[src/rtl/ram_arb_pkg.sv]
// Shared definitions for the two-requester RAM arbiter: FSM encoding,
// RAM geometry and requester index constants.
package ram_arb_pkg;

    typedef enum logic [1:0] {
        IDLE  = 2'd0,
        ISSUE = 2'd1,
        RESP  = 2'd2
    } state_t;

    localparam int RAM_DEPTH = 64;
    localparam int RAM_IDX_W = $clog2(RAM_DEPTH);

    localparam int   NUM_REQ = 2;
    localparam logic REQ_A   = 1'b0;
    localparam logic REQ_B   = 1'b1;

    // With two requesters the round-robin successor is simply the other one.
    function automatic logic other_req(input logic idx);
        return ~idx;
    endfunction

endpackage

[src/rtl/ram_arbiter_if.sv]
// Requester and RAM-port bundle for ram_arbiter; slave is the arbiter side,
// master is the requesters plus the RAM.
interface ram_arbiter_if #(
    parameter int ADDR_W = 8,
    parameter int DATA_W = 8
);
    logic              req_a;
    logic              we_a;
    logic [ADDR_W-1:0] addr_a;
    logic [DATA_W-1:0] wdata_a;
    logic              gnt_a;
    logic              rvalid_a;
    logic [DATA_W-1:0] rdata_a;
    logic              err_a;

    logic              req_b;
    logic              we_b;
    logic [ADDR_W-1:0] addr_b;
    logic [DATA_W-1:0] wdata_b;
    logic              gnt_b;
    logic              rvalid_b;
    logic [DATA_W-1:0] rdata_b;
    logic              err_b;

    logic              ram_write_en;
    logic [ADDR_W-1:0] ram_address;
    logic [DATA_W-1:0] ram_data_in;
    logic [DATA_W-1:0] ram_data_out;

    modport slave (
        input  req_a, we_a, addr_a, wdata_a,
        input  req_b, we_b, addr_b, wdata_b,
        input  ram_data_out,
        output gnt_a, rvalid_a, rdata_a, err_a,
        output gnt_b, rvalid_b, rdata_b, err_b,
        output ram_write_en, ram_address, ram_data_in
    );

    modport master (
        output req_a, we_a, addr_a, wdata_a,
        output req_b, we_b, addr_b, wdata_b,
        output ram_data_out,
        input  gnt_a, rvalid_a, rdata_a, err_a,
        input  gnt_b, rvalid_b, rdata_b, err_b,
        input  ram_write_en, ram_address, ram_data_in
    );
endinterface

[src/rtl/rr_pick2.sv]
// Two-way round-robin picker: a lone requester wins, a tie goes to the
// requester that was not granted last.
module rr_pick2
    import ram_arb_pkg::*;
(
    input  logic req_a,
    input  logic req_b,
    input  logic last,
    output logic winner,
    output logic valid
);

    always_comb begin
        valid  = req_a | req_b;
        winner = REQ_A;
        if (req_a && req_b) begin
            winner = other_req(last);
        end else if (req_b) begin
            winner = REQ_B;
        end
    end

endmodule

[src/rtl/ram_arbiter.sv]
// Round-robin arbiter sharing one registered RAM port between two requesters.
// Define RAM_ARB_BOUNDS_EN to reject accesses outside the 64-word RAM.
module ram_arbiter
    import ram_arb_pkg::*;
#(
    parameter int ADDR_W = 8,
    parameter int DATA_W = 8
) (
    input logic          clk,
    input logic          rst_n,
    ram_arbiter_if.slave bus
);

    state_t state_reg, state_next;

    logic              last_reg, last_next;
    logic              owner_reg, owner_next;
    logic              lat_we_reg, lat_we_next;
    logic [ADDR_W-1:0] lat_addr_reg, lat_addr_next;
    logic [DATA_W-1:0] lat_wdata_reg, lat_wdata_next;
    logic              oob_reg, oob_next;

    logic              ram_we_reg, ram_we_next;
    logic [ADDR_W-1:0] ram_addr_reg, ram_addr_next;
    logic [DATA_W-1:0] ram_din_reg, ram_din_next;

    logic [NUM_REQ-1:0] gnt_reg, gnt_next;
    logic [NUM_REQ-1:0] rvalid_reg, rvalid_next;
    logic [NUM_REQ-1:0] err_reg, err_next;
    logic [DATA_W-1:0]  rdata_hold_reg [NUM_REQ];
    logic [DATA_W-1:0]  rdata_out      [NUM_REQ];

    logic [NUM_REQ-1:0] we_in;
    logic [ADDR_W-1:0]  addr_in  [NUM_REQ];
    logic [DATA_W-1:0]  wdata_in [NUM_REQ];

    logic pick_winner;
    logic pick_valid;
    logic addr_oob;

    assign we_in           = {bus.we_b, bus.we_a};
    assign addr_in[REQ_A]  = bus.addr_a;
    assign addr_in[REQ_B]  = bus.addr_b;
    assign wdata_in[REQ_A] = bus.wdata_a;
    assign wdata_in[REQ_B] = bus.wdata_b;

    rr_pick2 u_pick (
        .req_a  (bus.req_a),
        .req_b  (bus.req_b),
        .last   (last_reg),
        .winner (pick_winner),
        .valid  (pick_valid)
    );

`ifdef RAM_ARB_BOUNDS_EN
    assign addr_oob = (lat_addr_reg >> RAM_IDX_W) != '0;
`else
    assign addr_oob = 1'b0;
`endif

    always_ff @(posedge clk or negedge rst_n) begin
        if (!rst_n) begin
            state_reg <= IDLE;
        end else begin
            state_reg <= state_next;
        end
    end

    // RAM controls are registered out of ISSUE, so the RAM samples them at the
    // end of the RESP cycle and its data is valid alongside the rvalid pulse.
    always_comb begin
        state_next     = state_reg;
        last_next      = last_reg;
        owner_next     = owner_reg;
        lat_we_next    = lat_we_reg;
        lat_addr_next  = lat_addr_reg;
        lat_wdata_next = lat_wdata_reg;
        oob_next       = oob_reg;
        ram_we_next    = 1'b0;
        ram_addr_next  = ram_addr_reg;
        ram_din_next   = ram_din_reg;
        gnt_next       = '0;
        rvalid_next    = '0;
        err_next       = '0;

        unique case (state_reg)
            IDLE: begin
                if (pick_valid) begin
                    owner_next            = pick_winner;
                    last_next             = pick_winner;
                    lat_we_next           = we_in[pick_winner];
                    lat_addr_next         = addr_in[pick_winner];
                    lat_wdata_next        = wdata_in[pick_winner];
                    gnt_next[pick_winner] = 1'b1;
                    state_next            = ISSUE;
                end
            end
            ISSUE: begin
                ram_addr_next = lat_addr_reg;
                ram_din_next  = lat_wdata_reg;
                ram_we_next   = lat_we_reg & ~addr_oob;
                oob_next      = addr_oob;
                state_next    = RESP;
            end
            RESP: begin
                rvalid_next[owner_reg] = 1'b1;
                err_next[owner_reg]    = oob_reg;
                state_next             = IDLE;
            end
            default: begin
                state_next = IDLE;
            end
        endcase
    end

    always_ff @(posedge clk or negedge rst_n) begin
        if (!rst_n) begin
            last_reg      <= REQ_B;
            owner_reg     <= REQ_A;
            lat_we_reg    <= 1'b0;
            lat_addr_reg  <= '0;
            lat_wdata_reg <= '0;
            oob_reg       <= 1'b0;
            ram_we_reg    <= 1'b0;
            ram_addr_reg  <= '0;
            ram_din_reg   <= '0;
            gnt_reg       <= '0;
            rvalid_reg    <= '0;
            err_reg       <= '0;
        end else begin
            last_reg      <= last_next;
            owner_reg     <= owner_next;
            lat_we_reg    <= lat_we_next;
            lat_addr_reg  <= lat_addr_next;
            lat_wdata_reg <= lat_wdata_next;
            oob_reg       <= oob_next;
            ram_we_reg    <= ram_we_next;
            ram_addr_reg  <= ram_addr_next;
            ram_din_reg   <= ram_din_next;
            gnt_reg       <= gnt_next;
            rvalid_reg    <= rvalid_next;
            err_reg       <= err_next;
        end
    end

    // Response data passes straight through from the RAM during the pulse and
    // is captured so rdata stays stable until the next response.
    generate
        for (genvar gi = 0; gi < NUM_REQ; gi++) begin : g_resp
            assign rdata_out[gi] = rvalid_reg[gi] ? (err_reg[gi] ? '0 : bus.ram_data_out)
                                                  : rdata_hold_reg[gi];

            always_ff @(posedge clk or negedge rst_n) begin
                if (!rst_n) begin
                    rdata_hold_reg[gi] <= '0;
                end else if (rvalid_reg[gi]) begin
                    rdata_hold_reg[gi] <= rdata_out[gi];
                end
            end
        end
    endgenerate

    assign bus.gnt_a    = gnt_reg[REQ_A];
    assign bus.gnt_b    = gnt_reg[REQ_B];
    assign bus.rvalid_a = rvalid_reg[REQ_A];
    assign bus.rvalid_b = rvalid_reg[REQ_B];
    assign bus.err_a    = err_reg[REQ_A];
    assign bus.err_b    = err_reg[REQ_B];
    assign bus.rdata_a  = rdata_out[REQ_A];
    assign bus.rdata_b  = rdata_out[REQ_B];

    assign bus.ram_write_en = ram_we_reg;
    assign bus.ram_address  = ram_addr_reg;
    assign bus.ram_data_in  = ram_din_reg;

endmodule
[src/flat_wrapper.sv]
// flat-port wrapper written by rule: the top's interface ports become plain ports
module ram_arbiter_flat import ram_arb_pkg::*;
#(
    parameter int ADDR_W = 8,
    parameter int DATA_W = 8
)
  (clk, rst_n, bus_req_a, bus_we_a, bus_addr_a, bus_wdata_a, bus_req_b, bus_we_b, bus_addr_b, bus_wdata_b, bus_ram_data_out, bus_gnt_a, bus_rvalid_a, bus_rdata_a, bus_err_a, bus_gnt_b, bus_rvalid_b, bus_rdata_b, bus_err_b, bus_ram_write_en, bus_ram_address, bus_ram_data_in);
  ram_arbiter_if #(.ADDR_W(ADDR_W), .DATA_W(DATA_W)) bus_i ();
  input logic clk;
  input logic rst_n;
  input wire logic [$bits(bus_i.req_a)-1:0] bus_req_a;
  input wire logic [$bits(bus_i.we_a)-1:0] bus_we_a;
  input wire logic [$bits(bus_i.addr_a)-1:0] bus_addr_a;
  input wire logic [$bits(bus_i.wdata_a)-1:0] bus_wdata_a;
  input wire logic [$bits(bus_i.req_b)-1:0] bus_req_b;
  input wire logic [$bits(bus_i.we_b)-1:0] bus_we_b;
  input wire logic [$bits(bus_i.addr_b)-1:0] bus_addr_b;
  input wire logic [$bits(bus_i.wdata_b)-1:0] bus_wdata_b;
  input wire logic [$bits(bus_i.ram_data_out)-1:0] bus_ram_data_out;
  output wire logic [$bits(bus_i.gnt_a)-1:0] bus_gnt_a;
  output wire logic [$bits(bus_i.rvalid_a)-1:0] bus_rvalid_a;
  output wire logic [$bits(bus_i.rdata_a)-1:0] bus_rdata_a;
  output wire logic [$bits(bus_i.err_a)-1:0] bus_err_a;
  output wire logic [$bits(bus_i.gnt_b)-1:0] bus_gnt_b;
  output wire logic [$bits(bus_i.rvalid_b)-1:0] bus_rvalid_b;
  output wire logic [$bits(bus_i.rdata_b)-1:0] bus_rdata_b;
  output wire logic [$bits(bus_i.err_b)-1:0] bus_err_b;
  output wire logic [$bits(bus_i.ram_write_en)-1:0] bus_ram_write_en;
  output wire logic [$bits(bus_i.ram_address)-1:0] bus_ram_address;
  output wire logic [$bits(bus_i.ram_data_in)-1:0] bus_ram_data_in;
  assign bus_i.req_a = bus_req_a;
  assign bus_i.we_a = bus_we_a;
  assign bus_i.addr_a = bus_addr_a;
  assign bus_i.wdata_a = bus_wdata_a;
  assign bus_i.req_b = bus_req_b;
  assign bus_i.we_b = bus_we_b;
  assign bus_i.addr_b = bus_addr_b;
  assign bus_i.wdata_b = bus_wdata_b;
  assign bus_i.ram_data_out = bus_ram_data_out;
  assign bus_gnt_a = bus_i.gnt_a;
  assign bus_rvalid_a = bus_i.rvalid_a;
  assign bus_rdata_a = bus_i.rdata_a;
  assign bus_err_a = bus_i.err_a;
  assign bus_gnt_b = bus_i.gnt_b;
  assign bus_rvalid_b = bus_i.rvalid_b;
  assign bus_rdata_b = bus_i.rdata_b;
  assign bus_err_b = bus_i.err_b;
  assign bus_ram_write_en = bus_i.ram_write_en;
  assign bus_ram_address = bus_i.ram_address;
  assign bus_ram_data_in = bus_i.ram_data_in;
  ram_arbiter #(.ADDR_W(ADDR_W), .DATA_W(DATA_W)) u_core (.clk(clk), .rst_n(rst_n), .bus(bus_i));
endmodule
[config.mk]
export PLATFORM = ihp-sg13g2
export DESIGN_NAME = ram_arbiter_flat
export DESIGN_NICKNAME = d
export VERILOG_FILES = /design/src/rtl/ram_arb_pkg.sv /design/src/rtl/ram_arbiter_if.sv /design/src/rtl/rr_pick2.sv /design/src/rtl/ram_arbiter.sv /design/src/flat_wrapper.sv
export SDC_FILE = /design/constraint.sdc
export NUM_CORES = 1
export LEC_CHECK = 0
export BUFFER_PORTS_ARGS = -buffer_cell sg13g2_buf_2
export CAP_MARGIN = 30
export CORE_MARGIN = 20
export CORE_UTILIZATION = 49
export DETAILED_ROUTE_END_ITERATION = 6
export PLACE_DENSITY_LB_ADDON = 0.1
export SYNTH_ARGS = -nofsm -noshare
export SYNTH_HDL_FRONTEND = slang
export SYNTH_SLANG_ARGS = --single-unit
[constraint.sdc]
create_clock -name clk -period 1 [get_ports clk]
set_input_delay 0.1 -clock clk [delete_from_list [all_inputs] [get_ports clk]]
set_output_delay 0.1 -clock clk [all_outputs]
set_load 0.02 [all_outputs]
[ihp-sg13g2_excerpts/config.mk]
# Excerpt of ihp-sg13g2/config.mk
# A value set with ?= is a default, which the design's own settings replace.
export DONT_USE_CELLS += \
sg13g2_lgcp_1 \
sg13g2_sighold \
sg13g2_slgcp_1 \
sg13g2_dfrbp_2
export IO_PLACER_V ?= Metal2
export IO_PLACER_H ?= Metal3
export CORE_MARGIN ?= 17.5
export PLACE_DENSITY ?= 0.65
export MIN_ROUTING_LAYER    ?= Metal2
export MAX_ROUTING_LAYER    ?= Metal5
[ihp-sg13g2_excerpts/tech.lef]
# Excerpt of ihp-sg13g2/lef/sg13g2_tech.lef
LAYER Metal2
  TYPE ROUTING ;
  DIRECTION VERTICAL ;
  PITCH 0.48 ;
  WIDTH 0.20 ;
END Metal2
LAYER Metal3
  TYPE ROUTING ;
  DIRECTION HORIZONTAL ;
  PITCH 0.42 ;
  WIDTH 0.20 ;
END Metal3
LAYER Metal4
  TYPE ROUTING ;
  DIRECTION VERTICAL ;
  PITCH 0.48 ;
  WIDTH 0.20 ;
END Metal4
LAYER Metal5
  TYPE ROUTING ;
  DIRECTION HORIZONTAL ;
  PITCH 0.42 ;
  WIDTH 0.20 ;
END Metal5
# Excerpt of ihp-sg13g2/lef/sg13g2_stdcell.lef
SITE CoreSite
  CLASS CORE ;
  SIZE 0.48 BY 3.78 ;
END CoreSite
[ihp-sg13g2_excerpts/setRC.tcl]
# Excerpt of ihp-sg13g2/setRC.tcl
# Resistance in kohm and capacitance in pF, per um of wire. Final timing uses extracted values instead.
set_layer_rc -layer Metal2 -resistance 2.53519E-03 -capacitance 1.69121E-04
set_layer_rc -layer Metal3 -resistance 1.54329E-03 -capacitance 1.82832E-04
set_layer_rc -layer Metal4 -resistance 6.31424E-04 -capacitance 1.66454E-04
set_layer_rc -layer Metal5 -resistance 6.84051E-04 -capacitance 8.57431E-05
set_wire_rc -signal -resistance 2.07259E-03 -capacitance 1.73072E-04
set_wire_rc -clock -resistance 2.48603E-03 -capacitance 1.44812E-04
[ihp-sg13g2_excerpts/cells.lib]
/* An excerpt, not the whole library; the values are those that the flow read. It holds, for a
   selection of cell families, the type with the most instances after synthesis of the first run.
   Some cells of the worst setup path after layout of the first run are included. Some of that
   path's arcs have their delay table, in full. Of an arc's conditions, only those that set its
   delay on the path are kept. Other cells, attributes and tables are omitted. */
/* ihp-sg13g2/lib/sg13g2_stdcell_typ_1p20V_25C.lib */
library (sg13g2_stdcell_typ_1p20V_25C) {
  delay_model : table_lookup;
  capacitive_load_unit (1,pf);
  leakage_power_unit : "1pW";
  time_unit : "1ns";
  voltage_unit : "1V";
  nom_temperature : 25;
  nom_voltage : 1.2;
  operating_conditions (sg13g2_stdcell_typ_1p20V_25C) {
    process : 1;
    temperature : 25;
    voltage : 1.2;
  }
  lu_table_template (TIMING_DELAY_7x7ds1) {
    variable_1 : input_net_transition;
    variable_2 : total_output_net_capacitance;
  }
  cell (sg13g2_buf_2) {
    area : 9.072;
    pin (X) {
      direction : "output";
      function : "A";
      timing () {
        related_pin : "A";
        timing_sense : positive_unate;
        timing_type : combinational;
        cell_fall (TIMING_DELAY_7x7ds1) {
          index_1 ("0.0186, 0.0966, 0.174, 0.3294, 0.6408, 1.263, 2.5074");
          index_2 ("0.001, 0.0468, 0.078, 0.1296, 0.216, 0.36, 0.6");
          values ( \
            "0.0610477, 0.122568, 0.157706, 0.215185, 0.311077, 0.470558, 0.736255", \
            "0.0973287, 0.160149, 0.195372, 0.252816, 0.348678, 0.508213, 0.773823", \
            "0.121182, 0.185907, 0.221283, 0.278717, 0.374545, 0.533945, 0.799671", \
            "0.154834, 0.224317, 0.259635, 0.317004, 0.4127, 0.572011, 0.837483", \
            "0.200369, 0.278554, 0.314848, 0.371552, 0.466412, 0.625818, 0.890958", \
            "0.25536, 0.348347, 0.386094, 0.442896, 0.537948, 0.696205, 0.961124", \
            "0.323575, 0.436744, 0.478766, 0.539276, 0.635419, 0.794093, 1.05872" \
          );
        }
      }
    }
    pin (A) {
      direction : "input";
      capacitance : 0.00261926;
      rise_capacitance : 0.002663;
      fall_capacitance : 0.00257552;
    }
  }
  cell (sg13g2_dfrbpq_1) {
    area : 48.9888;
    cell_leakage_power : 510.516;
    pin (Q) {
      direction : "output";
      function : "IQ";
    }
    pin (CLK) {
      direction : "input";
      capacitance : 0.00276968;
      rise_capacitance : 0.00296935;
      fall_capacitance : 0.00253673;
    }
    pin (D) {
      direction : "input";
      capacitance : 0.00141962;
      rise_capacitance : 0.00140953;
      fall_capacitance : 0.00142972;
    }
    pin (RESET_B) {
      direction : "input";
      capacitance : 0.00508666;
      rise_capacitance : 0.00509659;
      fall_capacitance : 0.00507838;
    }
    ff (IQ,IQN) {
      clear : "RESET_B'";
      clocked_on : "CLK";
      next_state : "D";
    }
  }
  cell (sg13g2_dfrbpq_2) {
    area : 50.8032;
    pin (Q) {
      direction : "output";
      function : "IQ";
      timing () {
        related_pin : "CLK";
        timing_sense : non_unate;
        timing_type : rising_edge;
        cell_rise (TIMING_DELAY_7x7ds1) {
          index_1 ("0.0186, 0.0966, 0.174, 0.3294, 0.6408, 1.263, 2.5074");
          index_2 ("0.001, 0.0468, 0.078, 0.1296, 0.216, 0.36, 0.6");
          values ( \
            "0.167479, 0.239245, 0.282804, 0.354412, 0.474129, 0.673521, 1.006", \
            "0.205028, 0.276785, 0.320311, 0.392013, 0.511729, 0.711206, 1.04357", \
            "0.230715, 0.302456, 0.345941, 0.417511, 0.537241, 0.736556, 1.0695", \
            "0.269105, 0.340814, 0.384362, 0.455974, 0.575667, 0.774967, 1.10725", \
            "0.3243, 0.396061, 0.439583, 0.511148, 0.630938, 0.830225, 1.16242", \
            "0.400433, 0.47233, 0.515871, 0.587529, 0.707205, 0.906748, 1.23883", \
            "0.502744, 0.575123, 0.618683, 0.690349, 0.810033, 1.00941, 1.34157" \
          );
        }
      }
    }
    pin (CLK) {
      direction : "input";
      capacitance : 0.00277906;
      rise_capacitance : 0.00297907;
      fall_capacitance : 0.00254571;
    }
    pin (D) {
      direction : "input";
      capacitance : 0.00142328;
      rise_capacitance : 0.00141333;
      fall_capacitance : 0.00143324;
    }
    pin (RESET_B) {
      direction : "input";
      capacitance : 0.00513072;
      rise_capacitance : 0.00514108;
      fall_capacitance : 0.00512209;
    }
    ff (IQ,IQN) {
      clear : "RESET_B'";
      clocked_on : "CLK";
      next_state : "D";
    }
  }
  cell (sg13g2_mux2_1) {
    area : 18.144;
    cell_leakage_power : 246.339;
    pin (X) {
      direction : "output";
      function : "(!S*A0)+(S*A1)";
      timing () {
        related_pin : "S";
        timing_sense : negative_unate;
        timing_type : combinational;
        when : "(A0 * !A1)";
        cell_fall (TIMING_DELAY_7x7ds1) {
          index_1 ("0.0186, 0.0966, 0.174, 0.3294, 0.6408, 1.263, 2.5074");
          index_2 ("0.001, 0.0234, 0.039, 0.0648, 0.108, 0.18, 0.3");
          values ( \
            "0.138607, 0.204684, 0.240811, 0.299048, 0.395457, 0.555442, 0.821987", \
            "0.171992, 0.237997, 0.274246, 0.332492, 0.428918, 0.58914, 0.855724", \
            "0.193266, 0.259153, 0.295551, 0.353757, 0.450214, 0.610351, 0.876965", \
            "0.223782, 0.289763, 0.326061, 0.384371, 0.480781, 0.640974, 0.90745", \
            "0.268417, 0.334422, 0.370815, 0.429111, 0.525507, 0.685743, 0.952196", \
            "0.330238, 0.396961, 0.433315, 0.491585, 0.588106, 0.748273, 1.01484", \
            "0.412935, 0.481315, 0.517845, 0.576458, 0.672935, 0.833431, 1.0999" \
          );
        }
      }
    }
    pin (A0) {
      direction : "input";
      capacitance : 0.00278055;
      rise_capacitance : 0.00282301;
      fall_capacitance : 0.00273808;
    }
    pin (A1) {
      direction : "input";
      capacitance : 0.00288461;
      rise_capacitance : 0.0029269;
      fall_capacitance : 0.00284232;
    }
    pin (S) {
      direction : "input";
      capacitance : 0.00505031;
      rise_capacitance : 0.00509659;
      fall_capacitance : 0.00500403;
    }
  }
  cell (sg13g2_nand4_1) {
    area : 10.8864;
    cell_leakage_power : 91.5718;
    pin (Y) {
      direction : "output";
      function : "!(A*B*C*D)";
    }
    pin (A) {
      direction : "input";
      capacitance : 0.00287103;
      rise_capacitance : 0.00290247;
      fall_capacitance : 0.00283958;
    }
    pin (B) {
      direction : "input";
      capacitance : 0.00301034;
      rise_capacitance : 0.00310698;
      fall_capacitance : 0.00291369;
    }
    pin (C) {
      direction : "input";
      capacitance : 0.00302907;
      rise_capacitance : 0.00313842;
      fall_capacitance : 0.00291972;
    }
    pin (D) {
      direction : "input";
      capacitance : 0.00299934;
      rise_capacitance : 0.00312127;
      fall_capacitance : 0.00287742;
    }
  }
  cell (sg13g2_o21ai_1) {
    area : 9.072;
    cell_leakage_power : 126.64;
    pin (Y) {
      direction : "output";
      function : "!((A1+A2)*B1)";
    }
    pin (A1) {
      direction : "input";
      capacitance : 0.00337155;
      rise_capacitance : 0.00346418;
      fall_capacitance : 0.00327892;
    }
    pin (A2) {
      direction : "input";
      capacitance : 0.0033406;
      rise_capacitance : 0.00352754;
      fall_capacitance : 0.00315366;
    }
    pin (B1) {
      direction : "input";
      capacitance : 0.00320963;
      rise_capacitance : 0.00329962;
      fall_capacitance : 0.00311964;
    }
  }
}
[Use of the excerpt's cells after synthesis of the first run]
Instances and area
  dfrbpq_1: number 58, total area 2841.4 µm²
  mux2_1: number 48, total area 870.9 µm²
  nand4_1: number 34, total area 370.1 µm²
  o21ai_1: number 17, total area 154.2 µm²
  buf_2: number 7, total area 63.5 µm²
  types not in the excerpt (16): number 50, total area 602.4 µm²
  all cells: number 214, total area 4902.5 µm²

[Worst setup path after layout of the first run, arc by arc]
Loads are pin plus wire capacitance. Wire resistance can move a delay away from a plain table lookup.
Start of the path
  path kind: reg2out
  clock arrival at the launching flip-flop: 0.3267 ns
Arc by arc
  dfrbpq_2: arc CLK to Q, transitions rise to rise, input wire delay 0.0000 ns, slew at the input 0.0303 ns, fanout 6, output load 0.0436 pF, cell delay 0.2394 ns
  buf_8: arc A to X, transitions rise to rise, input wire delay 0.0010 ns, slew at the input 0.0983 ns, fanout 6, output load 0.0330 pF, cell delay 0.1068 ns
  mux2_1: arc S to X, transitions rise to fall, input wire delay 0.0002 ns, slew at the input 0.0324 ns, fanout 1, output load 0.0084 pF, cell delay 0.1662 ns
  buf_2: arc A to X, transitions fall to fall, input wire delay 0.0002 ns, slew at the input 0.0489 ns, fanout 1, output load 0.0245 pF, cell delay 0.1067 ns
End of the path
  arrival time: 0.9476 ns
  required time: 0.9000 ns
  setup slack: -0.0476 ns

==> impl_metrics.yaml, run 1 <==
outcome:
  status: "complete, but fails checks"
  violations: "max-fanout violations, negative setup slack"
pwr:
  power.leakage_nw: 222
  p_per_area_nw_per_um2: 1510
  ir_drop_mv: 15.8
  finalPower_w: 0.0106
floorplan:
  die-area_um2: 19600
  num_io_pins: 85
  dieWidth_um: 140
  core_area_um2: 9430
  row_count: 25
  die_height_um: 140
  start_util: 0.520
  taps: 0
timing:
  timing.hold.ws_ps: 19.4
  worstMarginPinSlew_ps: 241
  slew_headroom: 0.904
  fmax_mhz: 955
  finalCriticalPeriod_ps: 1050
  finalCritPeriodShare: 1.05
  rsz0062_at_grt: "true"
  hold_viol_final: 0
  setup_ws_ps: -47.6
  fin_skew_ps: 2.73
  drv_fanout: 1
  setup-violations-final: 8
  drv_slew: 0
clock_network:
  cts_max_path_buffers: 2
  clock-root-buffer: "buf_4"
  numCtsBuffers: 17
  clock-sinks: 58
  clk_pin_slew_ps: 30
  cts_tree: "done"
  clock_latency_ps: 330
  ctsHtreeMaxLevel: 4
final_layout:
  syn_to_final_growth_pct: 44.0
  drive_gt1_frac: 0.314
  nets: 431
  largest_reg_flops: 16
  finalNonFillerCells: 389
  fillers: 362
  n_antenna_cell: 0
detailed_routing:
  drt_first_pass_iters: 4
  metal2_length_mm: 5.21
  drt_wl_total_mm: 10.3
  wl_metal3_mm: 4.91
  drt-initial-drc-count: 110
  wire_per_inst_um: 26.5
  drc: 0
  wl_metal4_um: 179
  viasPerCell: 5.80
  vias: 2255
  antenna_left: 0
synthesis:
  synth_area_leaders: "dfrbpq_1 (58%), mux2_1 (18%), nand4_1 (7.5%)"
  syn_avg_cell_area_um2: 22.9
  synth_top_cell_by_area: "dfrbpq_1"
  netlist_area_um2: 4900
  ys_seq_area_frac: 0.580
  syn_inst: 214
  ys_warn_count: 1
  yosys_register_bits: 58
  netlist.area_leader.share: 0.580
  ys_types: 21
global_routing:
  grt-ovfl-total: 0
  grt.total_usage: 0.0722
  grt_pass1_vias: 2408
  antenna_found_initial: 0
  grt_pass1_wl_mm: 15.5
  grt_max_degree: 17
place:
  numPortBuffers: 82
  gp_congestion: 0.580
  place_inst: 309
  hpwl_mm: 7.23
setup_path:
  crit_type: "flip-flop to output port"
  rrSetupSlack_ps: 90
  critPathArrivalTime_ps: 950
  startpoint_type: "flip-flop"
  critPathMaxFanout: 6
  required_ps: 900
  end_kind: "output port"
worst_hold_path:
  min_path_type: "input port to asynchronous set/reset pin"
run:
  drv_cap: 0
==> Yosys cell counts <==
| cell type | count |
|---|---|
| buf_4 | 4 |
| nor2b_2 | 1 |
| and2_1 | 1 |
| buf_8 | 6 |
| nand2_2 | 1 |
| nand2b_1 | 2 |
| nor3_1 | 2 |
| dfrbpq_1 | 58 |
| buf_2 | 7 |
| mux2_1 | 48 |
| nand3_1 | 17 |
| a21o_1 | 2 |
| buf_1 | 4 |
| or2_1 | 1 |
| nand4_1 | 34 |
| o21ai_1 | 17 |
| buf_16 | 1 |
| and3_1 | 2 |
| tielo | 1 |
| inv_1 | 3 |
| nor2_2 | 2 |
==> report_power, final <==
group          switching [W]  internal (W)  total, W
clock               0.000652       0.00122   0.00187
sequential          0.000390       0.00468   0.00507
combinational        0.00161       0.00207   0.00368
==> worst max-delay path, stage by stage (launching register included) <==
cell and delay (ps):
dfrbpq_2 240, buf_8 110, mux2_1 170, buf_2 110
==> metrics by stage <==
step	instance area (um2)	setup TNS, ps	util	setup slack (ps)
floorplan	4910	0	-	150
global placement	5640	0	0.598	131
detailed placement	5640	0	0.598	122
CTS	6880	-261	0.729	-48.9
global route	7060	-870	0.748	-94.4
finish	7060	-206	0.748	-47.6
==> cell type report <==
class                           instances  area, um2  share of cell area
Multi-Input combinational cell        130       1700               0.241
Clock buffer                           17        392              0.0555
Sequential cell                        58       2840               0.403
Tie cell                                2       14.5             0.00206
Clock inverter                          6       32.7             0.00463
Timing Repair Buffer                  173       2060               0.292
Inverter                                3       16.3             0.00231
==> placed cells by master (no fill, tap or decap), drive strengths merged, types with 2 or more instances in the layout <==
| cell | count |
|---|---|
| a21o | 2 |
| and3 | 2 |
| buf | 148 |
| dfrbpq | 58 |
| dlygate4sd3 | 42 |
| inv | 9 |
| mux2 | 48 |
| nand2b | 2 |
| nand3 | 17 |
| nand4 | 34 |
| nor2 | 2 |
| nor3 | 2 |
| o21ai | 17 |
| tielo | 2 |
==> what timing repair did <==
| item | 4_1_cts | 5_1_grt |
|---|---|---|
| setup buffers | 7 | 8 |
| hold endpoints to repair | 31 | 1 |
| gates resized for setup | 15 | 8 |
| endpoints found under the setup margin | 16 | 17 |
| hold buffers | 41 | 1 |
==> kinds of logic (layout without fill, tap and decap cells) <==
| family | count (synthesis) | after routing | synth area share |
|---|---|---|---|
| other | 1 | 2 | 0.00148 |
| AOI/OAI and AO/OA | 19 | 19 | 0.0366 |
| buffers and inverters | 25 | 199 | 0.0722 |
| muxes | 48 | 48 | 0.178 |
| and+or+nand+nor | 63 | 63 | 0.132 |
| DFF | 58 | 58 | 0.580 |
==> final timing paths <==
| check | startpoint | end | cells after the start |
|---|---|---|---|
| max | u_core.rvalid_reg[0] | bus_rdata_a[5] | 3 |
| min reg2reg | u_core.lat_we_reg | u_core.bus.ram_write_en | 1 |
| max in group asynchronous | rst_n | u_core.rdata_hold_reg[2] | 3 |
| max reg2reg | u_core.state_reg[0] | u_core.lat_wdata_reg[6] | 4 |
| min | rst_n | u_core.lat_wdata_reg[2] | 1 |
| min in group clk | bus_req_b | u_core.lat_wdata_reg[6] | 3 |
==> metal layers <==
metal / up-vias / part of all wire / global-route usage
Metal1: 1187 / - / -
Metal2: 1028 / 0.51 / 0.174
Metal3: 38 / 0.48 / 0.121
Metal4: 2 / 0.017 / 0
Metal5: - / 0.00019 / 0
Note: power is estimated with default switching activity, not from simulation.
==> run 2: changes to the inputs <==
Settings changed: GPL_TIMING_DRIVEN from default to 0, SKIP_LAST_GASP from default to 1.
==> impl_metrics.yaml, run 2 (synthesis gave the netlist of run 1 again) <==
setup_path:
  reg2reg_depth: 7
  cp_slowest_stage_delay_ps: 220
  r2r-start: "u_core.last_reg"
  end_kind: "output port"
  r2r_end: "u_core.lat_wdata_reg[5]"
  cp-startpoint: "u_core.rvalid_reg[1]"
  cp-endpoint: "bus_rdata_b[5]"
  required_ps: 900
  startpoint_type: "flip-flop"
  crit_type: "flip-flop to output port"
  critPathMaxFanout: 8
  worst_path_max_delay_cell: "dfrbpq_2"
  critPathArrivalTime_ps: 910
  path_cells: "buf_16 > mux2_1 > buf_8"
  rrSetupSlack_ps: 20
place:
  numPortBuffers: 82
  preCtsSetupSlack_ps: -345
  gp_congestion: 0.584
  hpwl_mm: 7.96
outcome:
  status: "complete, but fails checks"
  violations: "max-fanout violations, negative setup slack"
timing:
  fin_skew_ps: 2.40
  rsz0062_at_grt: "true"
  drv_fanout: 1
  worstMarginPinSlew_ps: 231
  finalCriticalPeriod_ps: 1010
  slew_headroom: 0.908
  finalCritPeriodShare: 1.01
  setup-violations-final: 3
  drv_slew: 0
  timing.hold.ws_ps: 56.3
  hold_viol_final: 0
  setup_ws_ps: -11.5
  fmax_mhz: 989
detailed_routing:
  wire_per_inst_um: 29.6
  viasPerCell: 6.11
  antenna_left: 0
  drt-initial-drc-count: 165
  drt_first_pass_iters: 4
  vias: 2419
  drt_wl_total_mm: 11.7
  drc: 0
clock_network:
  clock_latency_ps: 330
  clk_pin_slew_ps: 30
  clock-sinks: 58
  clock-root-buffer: "buf_4"
  ctsHtreeMaxLevel: 4
  numCtsBuffers: 17
  cts_tree: "done"
  cts_max_path_buffers: 2
floorplan:
  num_io_pins: 85
  die-area_um2: 19600
  dieWidth_um: 140
  taps: 0
  die_height_um: 140
  core_area_um2: 9430
  start_util: 0.520
  row_count: 25
global_routing:
  grt-ovfl-total: 0
  grt_pass1_vias: 2552
  antenna_found_initial: 0
  grt_pass1_wl_mm: 17.5
  grt_max_degree: 17
  grt.total_usage: 0.0829
pwr:
  p_per_area_nw_per_um2: 1520
  power.leakage_nw: 217
  ir_drop_mv: 18.8
final_layout:
  n_antenna_cell: 0
  final_common_cell: "buf_2"
  fillers: 335
  final_cell_mix: "buf_2 (80), dfrbpq_1 (53), mux2_1 (48)"
  syn_to_final_growth_pct: 49.2
  nets: 438
  drive_gt1_frac: 0.341
  largest_reg_flops: 16
run:
  drv_cap: 0
worst_hold_path:
  min_path_type: "input port to flip-flop"
==> run 2: changes by cell type in the layout (fill, tap and decap cells not counted) <==
cell | before | now
dfrbpq_1 | 56 | 53
buf_2 | 81 | 80
buf_16 | 0 | 3
buf_8 | 32 | 35
buf_1 | 32 | 29
buf_4 | 3 | 8
dfrbpq_2 | 2 | 5
==> run 2: area by class of cell <==
class | instances | area (um2) | share of cell area
plain buffers | 18 | 339 | 0.0464
clock buffers | 17 | 392 | 0.0536
clock inverters | 6 | 32.7 | 0.00447
inverters | 3 | 16.3 | 0.00223
multi-input cells | 130 | 1700 | 0.232
flip-flops and latches | 58 | 2850 | 0.390
tie cells | 2 | 14.5 | 0.00198
repair buffers | 162 | 1970 | 0.269
==> run 2: worst max-delay path: cells and delay by family (launching register included) <==
family   cells  cell delay (ps)
flops        1              220
buf+inv      2              180
mux          1              180
==> run 2: routing by layer <==
layer | GRT usage | wire length [um] | vias to the layer above
Metal1 | - | - | 1205
Metal2 | 0.206 | 5870 | 1115
Metal3 | 0.134 | 5370 | 97
Metal4 | 0.00143 | 494 | 2
Metal5 | 0 | 8 | -
==> run 2: timing repair <==
| item | 4_1_cts | 5_1_grt |
|---|---|---|
| endpoints found under the hold margin | 33 | 0 |
| gates resized for setup | 39 | 14 |
| hold buffers | 42 | 0 |
| setup buffers | 6 | 3 |
| pin swaps | 1 | 5 |
| endpoints found under the setup margin | 44 | 36 |
==> run 2: worst min path at each step <==
stage / startpoint / end / slack [ps] / cells after the start
finish: bus_req_b / u_core.lat_addr_reg[1] / 60 / 4
global route: bus_req_b / u_core.lat_addr_reg[1] / 40 / 4
CTS: bus_req_b / u_core.lat_addr_reg[2] / 40 / 4
detailed placement: u_core.owner_reg / u_core.rvalid_reg[0] / 260 / 1
global placement: u_core.owner_reg / u_core.rvalid_reg[0] / 260 / 1
floorplan: rst_n / u_core.bus.ram_address[0] / 200 / 0
==> run 2: through the flow <==
| step | cells | util | TNS [ps] | cell area, um2 | power, W |
|---|---|---|---|---|---|
| finish | 396 | 0.775 | -15.5 | 7310 | 0.0111 |
| global route | 396 | 0.775 | -970 | 7310 | 0.0116 |
| CTS | 397 | 0.775 | -1500 | 7310 | 0.0110 |
| detailed placement | 326 | 0.622 | -7000 | 5860 | 0.00849 |
| global placement | 297 | 0.599 | -1630 | 5650 | 0.00828 |
| floorplan | 215 | - | 0 | 4910 | 0.00729 |
==> run 2: power breakdown <==
part           internal [W]  switching [W]
clock               0.00122       0.000662
combinational       0.00240        0.00177
sequential          0.00469       0.000395
==> run 3: changes to the inputs <==
Settings changed: PLACE_DENSITY_LB_ADDON 0.1 to 0.3.
==> impl_metrics.yaml, run 3 (synthesis gave the netlist of run 1 again) <==
final_layout:
  fillers: 334
  final_common_cell: "buf_2"
  multiInputGateArea_um2: 1700
  drive_gt1_frac: 0.345
  final_cell_mix: "buf_2 (79), dfrbpq_1 (53), mux2_1 (48)"
  nets: 436
  largest_reg_flops: 16
  n_antenna_cell: 0
  final_util: 0.776
  syn_to_final_growth_pct: 49.3
  seqCellArea_um2: 2850
detailed_routing:
  drc: 0
  antenna_left: 0
  drt_wl_total_mm: 12.7
  wl_metal4_um: 560
  wl_metal3_mm: 5.36
  wire_per_inst_um: 32.1
  vias: 2445
  drt-initial-drc-count: 184
  viasPerCell: 6.21
  drt_first_pass_iters: 4
  top_layer: "Metal4"
  metal2_length_mm: 6.74
outcome:
  violations: "max-fanout violations, negative setup slack"
  status: "complete, but fails checks"
global_routing:
  grt-ovfl-total: 0
  grt_max_degree: 17
  grt.total_usage: 0.0877
  grt_pass1_vias: 2599
  grt_pass1_wl_mm: 18.6
  antenna_found_initial: 0
worst_hold_path:
  whs_path_depth: 4
  min_path_type: "input port to flip-flop"
  whs_endpoint: "u_core.lat_wdata_reg[7]"
  hp-start: "bus_req_b"
setup_path:
  reg2reg_depth: 7
  r2r_end: "u_core.lat_addr_reg[5]"
  crit_type: "flip-flop to output port"
  r2r-start: "u_core.state_reg[1]"
  startpoint_type: "flip-flop"
  rrSetupSlack_ps: 30
  required_ps: 900
  critPathMaxFanout: 8
  path_cells: "buf_16 > mux2_1 > buf_2"
  critPathArrivalTime_ps: 910
  worst_path_max_delay_cell: "dfrbpq_2"
  end_kind: "output port"
  cp_slowest_stage_delay_ps: 220
clock_network:
  clock-root-buffer: "buf_4"
  numCtsBuffers: 17
  clk_pin_slew_ps: 30
  clock_latency_ps: 330
  ctsHtreeMaxLevel: 4
  cts_tree: "done"
  cts_max_path_buffers: 2
  clock-sinks: 58
floorplan:
  start_util: 0.520
  die-area_um2: 19600
  dieWidth_um: 140
  core_area_um2: 9430
  die_height_um: 140
  taps: 0
  num_io_pins: 85
  row_count: 25
timing:
  finalCritPeriodShare: 1.01
  setup-violations-final: 10
  rsz0062_at_grt: "true"
  fin_skew_ps: 5.13
  fmax_mhz: 987
  worstMarginPinSlew_ps: 244
  slew_headroom: 0.903
  drv_fanout: 1
  drv_slew: 0
  timing.hold.ws_ps: 66.8
  hold_viol_final: 0
  finalCriticalPeriod_ps: 1010
  setup_ws_ps: -13.3
pwr:
  ir_drop_mv: 9.48
  power.leakage_nw: 216
  p_per_area_nw_per_um2: 1540
place:
  hpwl_mm: 8.37
  numPortBuffers: 82
  gp_congestion: 0.529
run:
  drv_cap: 0
## run 3: layout make-up
| class | instances | area share |
|---|---|---|
| Timing Repair Buffer | 161 | 0.274 |
| Multi-Input combinational cell | 130 | 0.232 |
| Sequential cell | 58 | 0.389 |
| Tie cell | 2 | 0.00198 |
| Buffer | 17 | 0.0419 |
| Inverter | 3 | 0.00223 |
| Clock inverter | 6 | 0.00446 |
| Clock buffer | 17 | 0.0535 |
## run 3: per-stage QoR
stage	setup TNS [ps]	setup slack (ps)	total power [W]	instance area, um2	instances
final	-76.9	-13.3	0.0113	7320	394
after detailed placement	-9660	-368	0.00853	5860	326
after floorplan	0	150	0.00729	4910	215
after global routing	-976	-78.8	0.0117	7320	394
after CTS	-1540	-106	0.0111	7320	395
after global placement	-2530	-56.8	0.00828	5650	297
## run 3: worst max-delay path by stage
| stage | from | endpoint | slack [ps] | depth (start not counted) |
|---|---|---|---|---|
| floorplan | u_core.rvalid_reg[0] | bus_rdata_a[0] | 150 | 3 |
| global placement | rst_n | u_core.rdata_hold_reg[8] | -60 | 1 |
| detailed placement | bus_req_a | u_core.lat_addr_reg[5] | -370 | 9 |
| CTS | u_core.rvalid_reg[0] | bus_rdata_a[4] | -110 | 5 |
| global route | u_core.rvalid_reg[1] | bus_rdata_b[1] | -80 | 3 |
| finish | u_core.rvalid_reg[1] | bus_rdata_b[1] | -10 | 3 |
## run 3: layer usage
layer	track usage	vias up
Metal3	0.129	101
Metal5	0	-
Metal1	-	1190
Metal4	0.00430	0
Metal2	0.231	1154
## run 3: repair_timing
item / CTS / global route
resized for setup: 48 / 13
setup buffers: 4 / 4
pin swaps: 6 / 6
endpoints found under the hold margin: 33 / 0
hold buffers: 42 / 0
setup endpoints to repair: 48 / 32
## run 3: worst max-delay path: cells and delay by family, from the launching register on
kind     cells  cell delay [ps]
flops        1              220
buf+inv      2              200
mux          1              160
## run 3: where the power goes
| part | total, W | internal [W] | switching [W] |
|---|---|---|---|
| combinational | 0.00429 | 0.00244 | 0.00185 |
| sequential | 0.00510 | 0.00469 | 0.000407 |
| clock | 0.00190 | 0.00122 | 0.000680 |
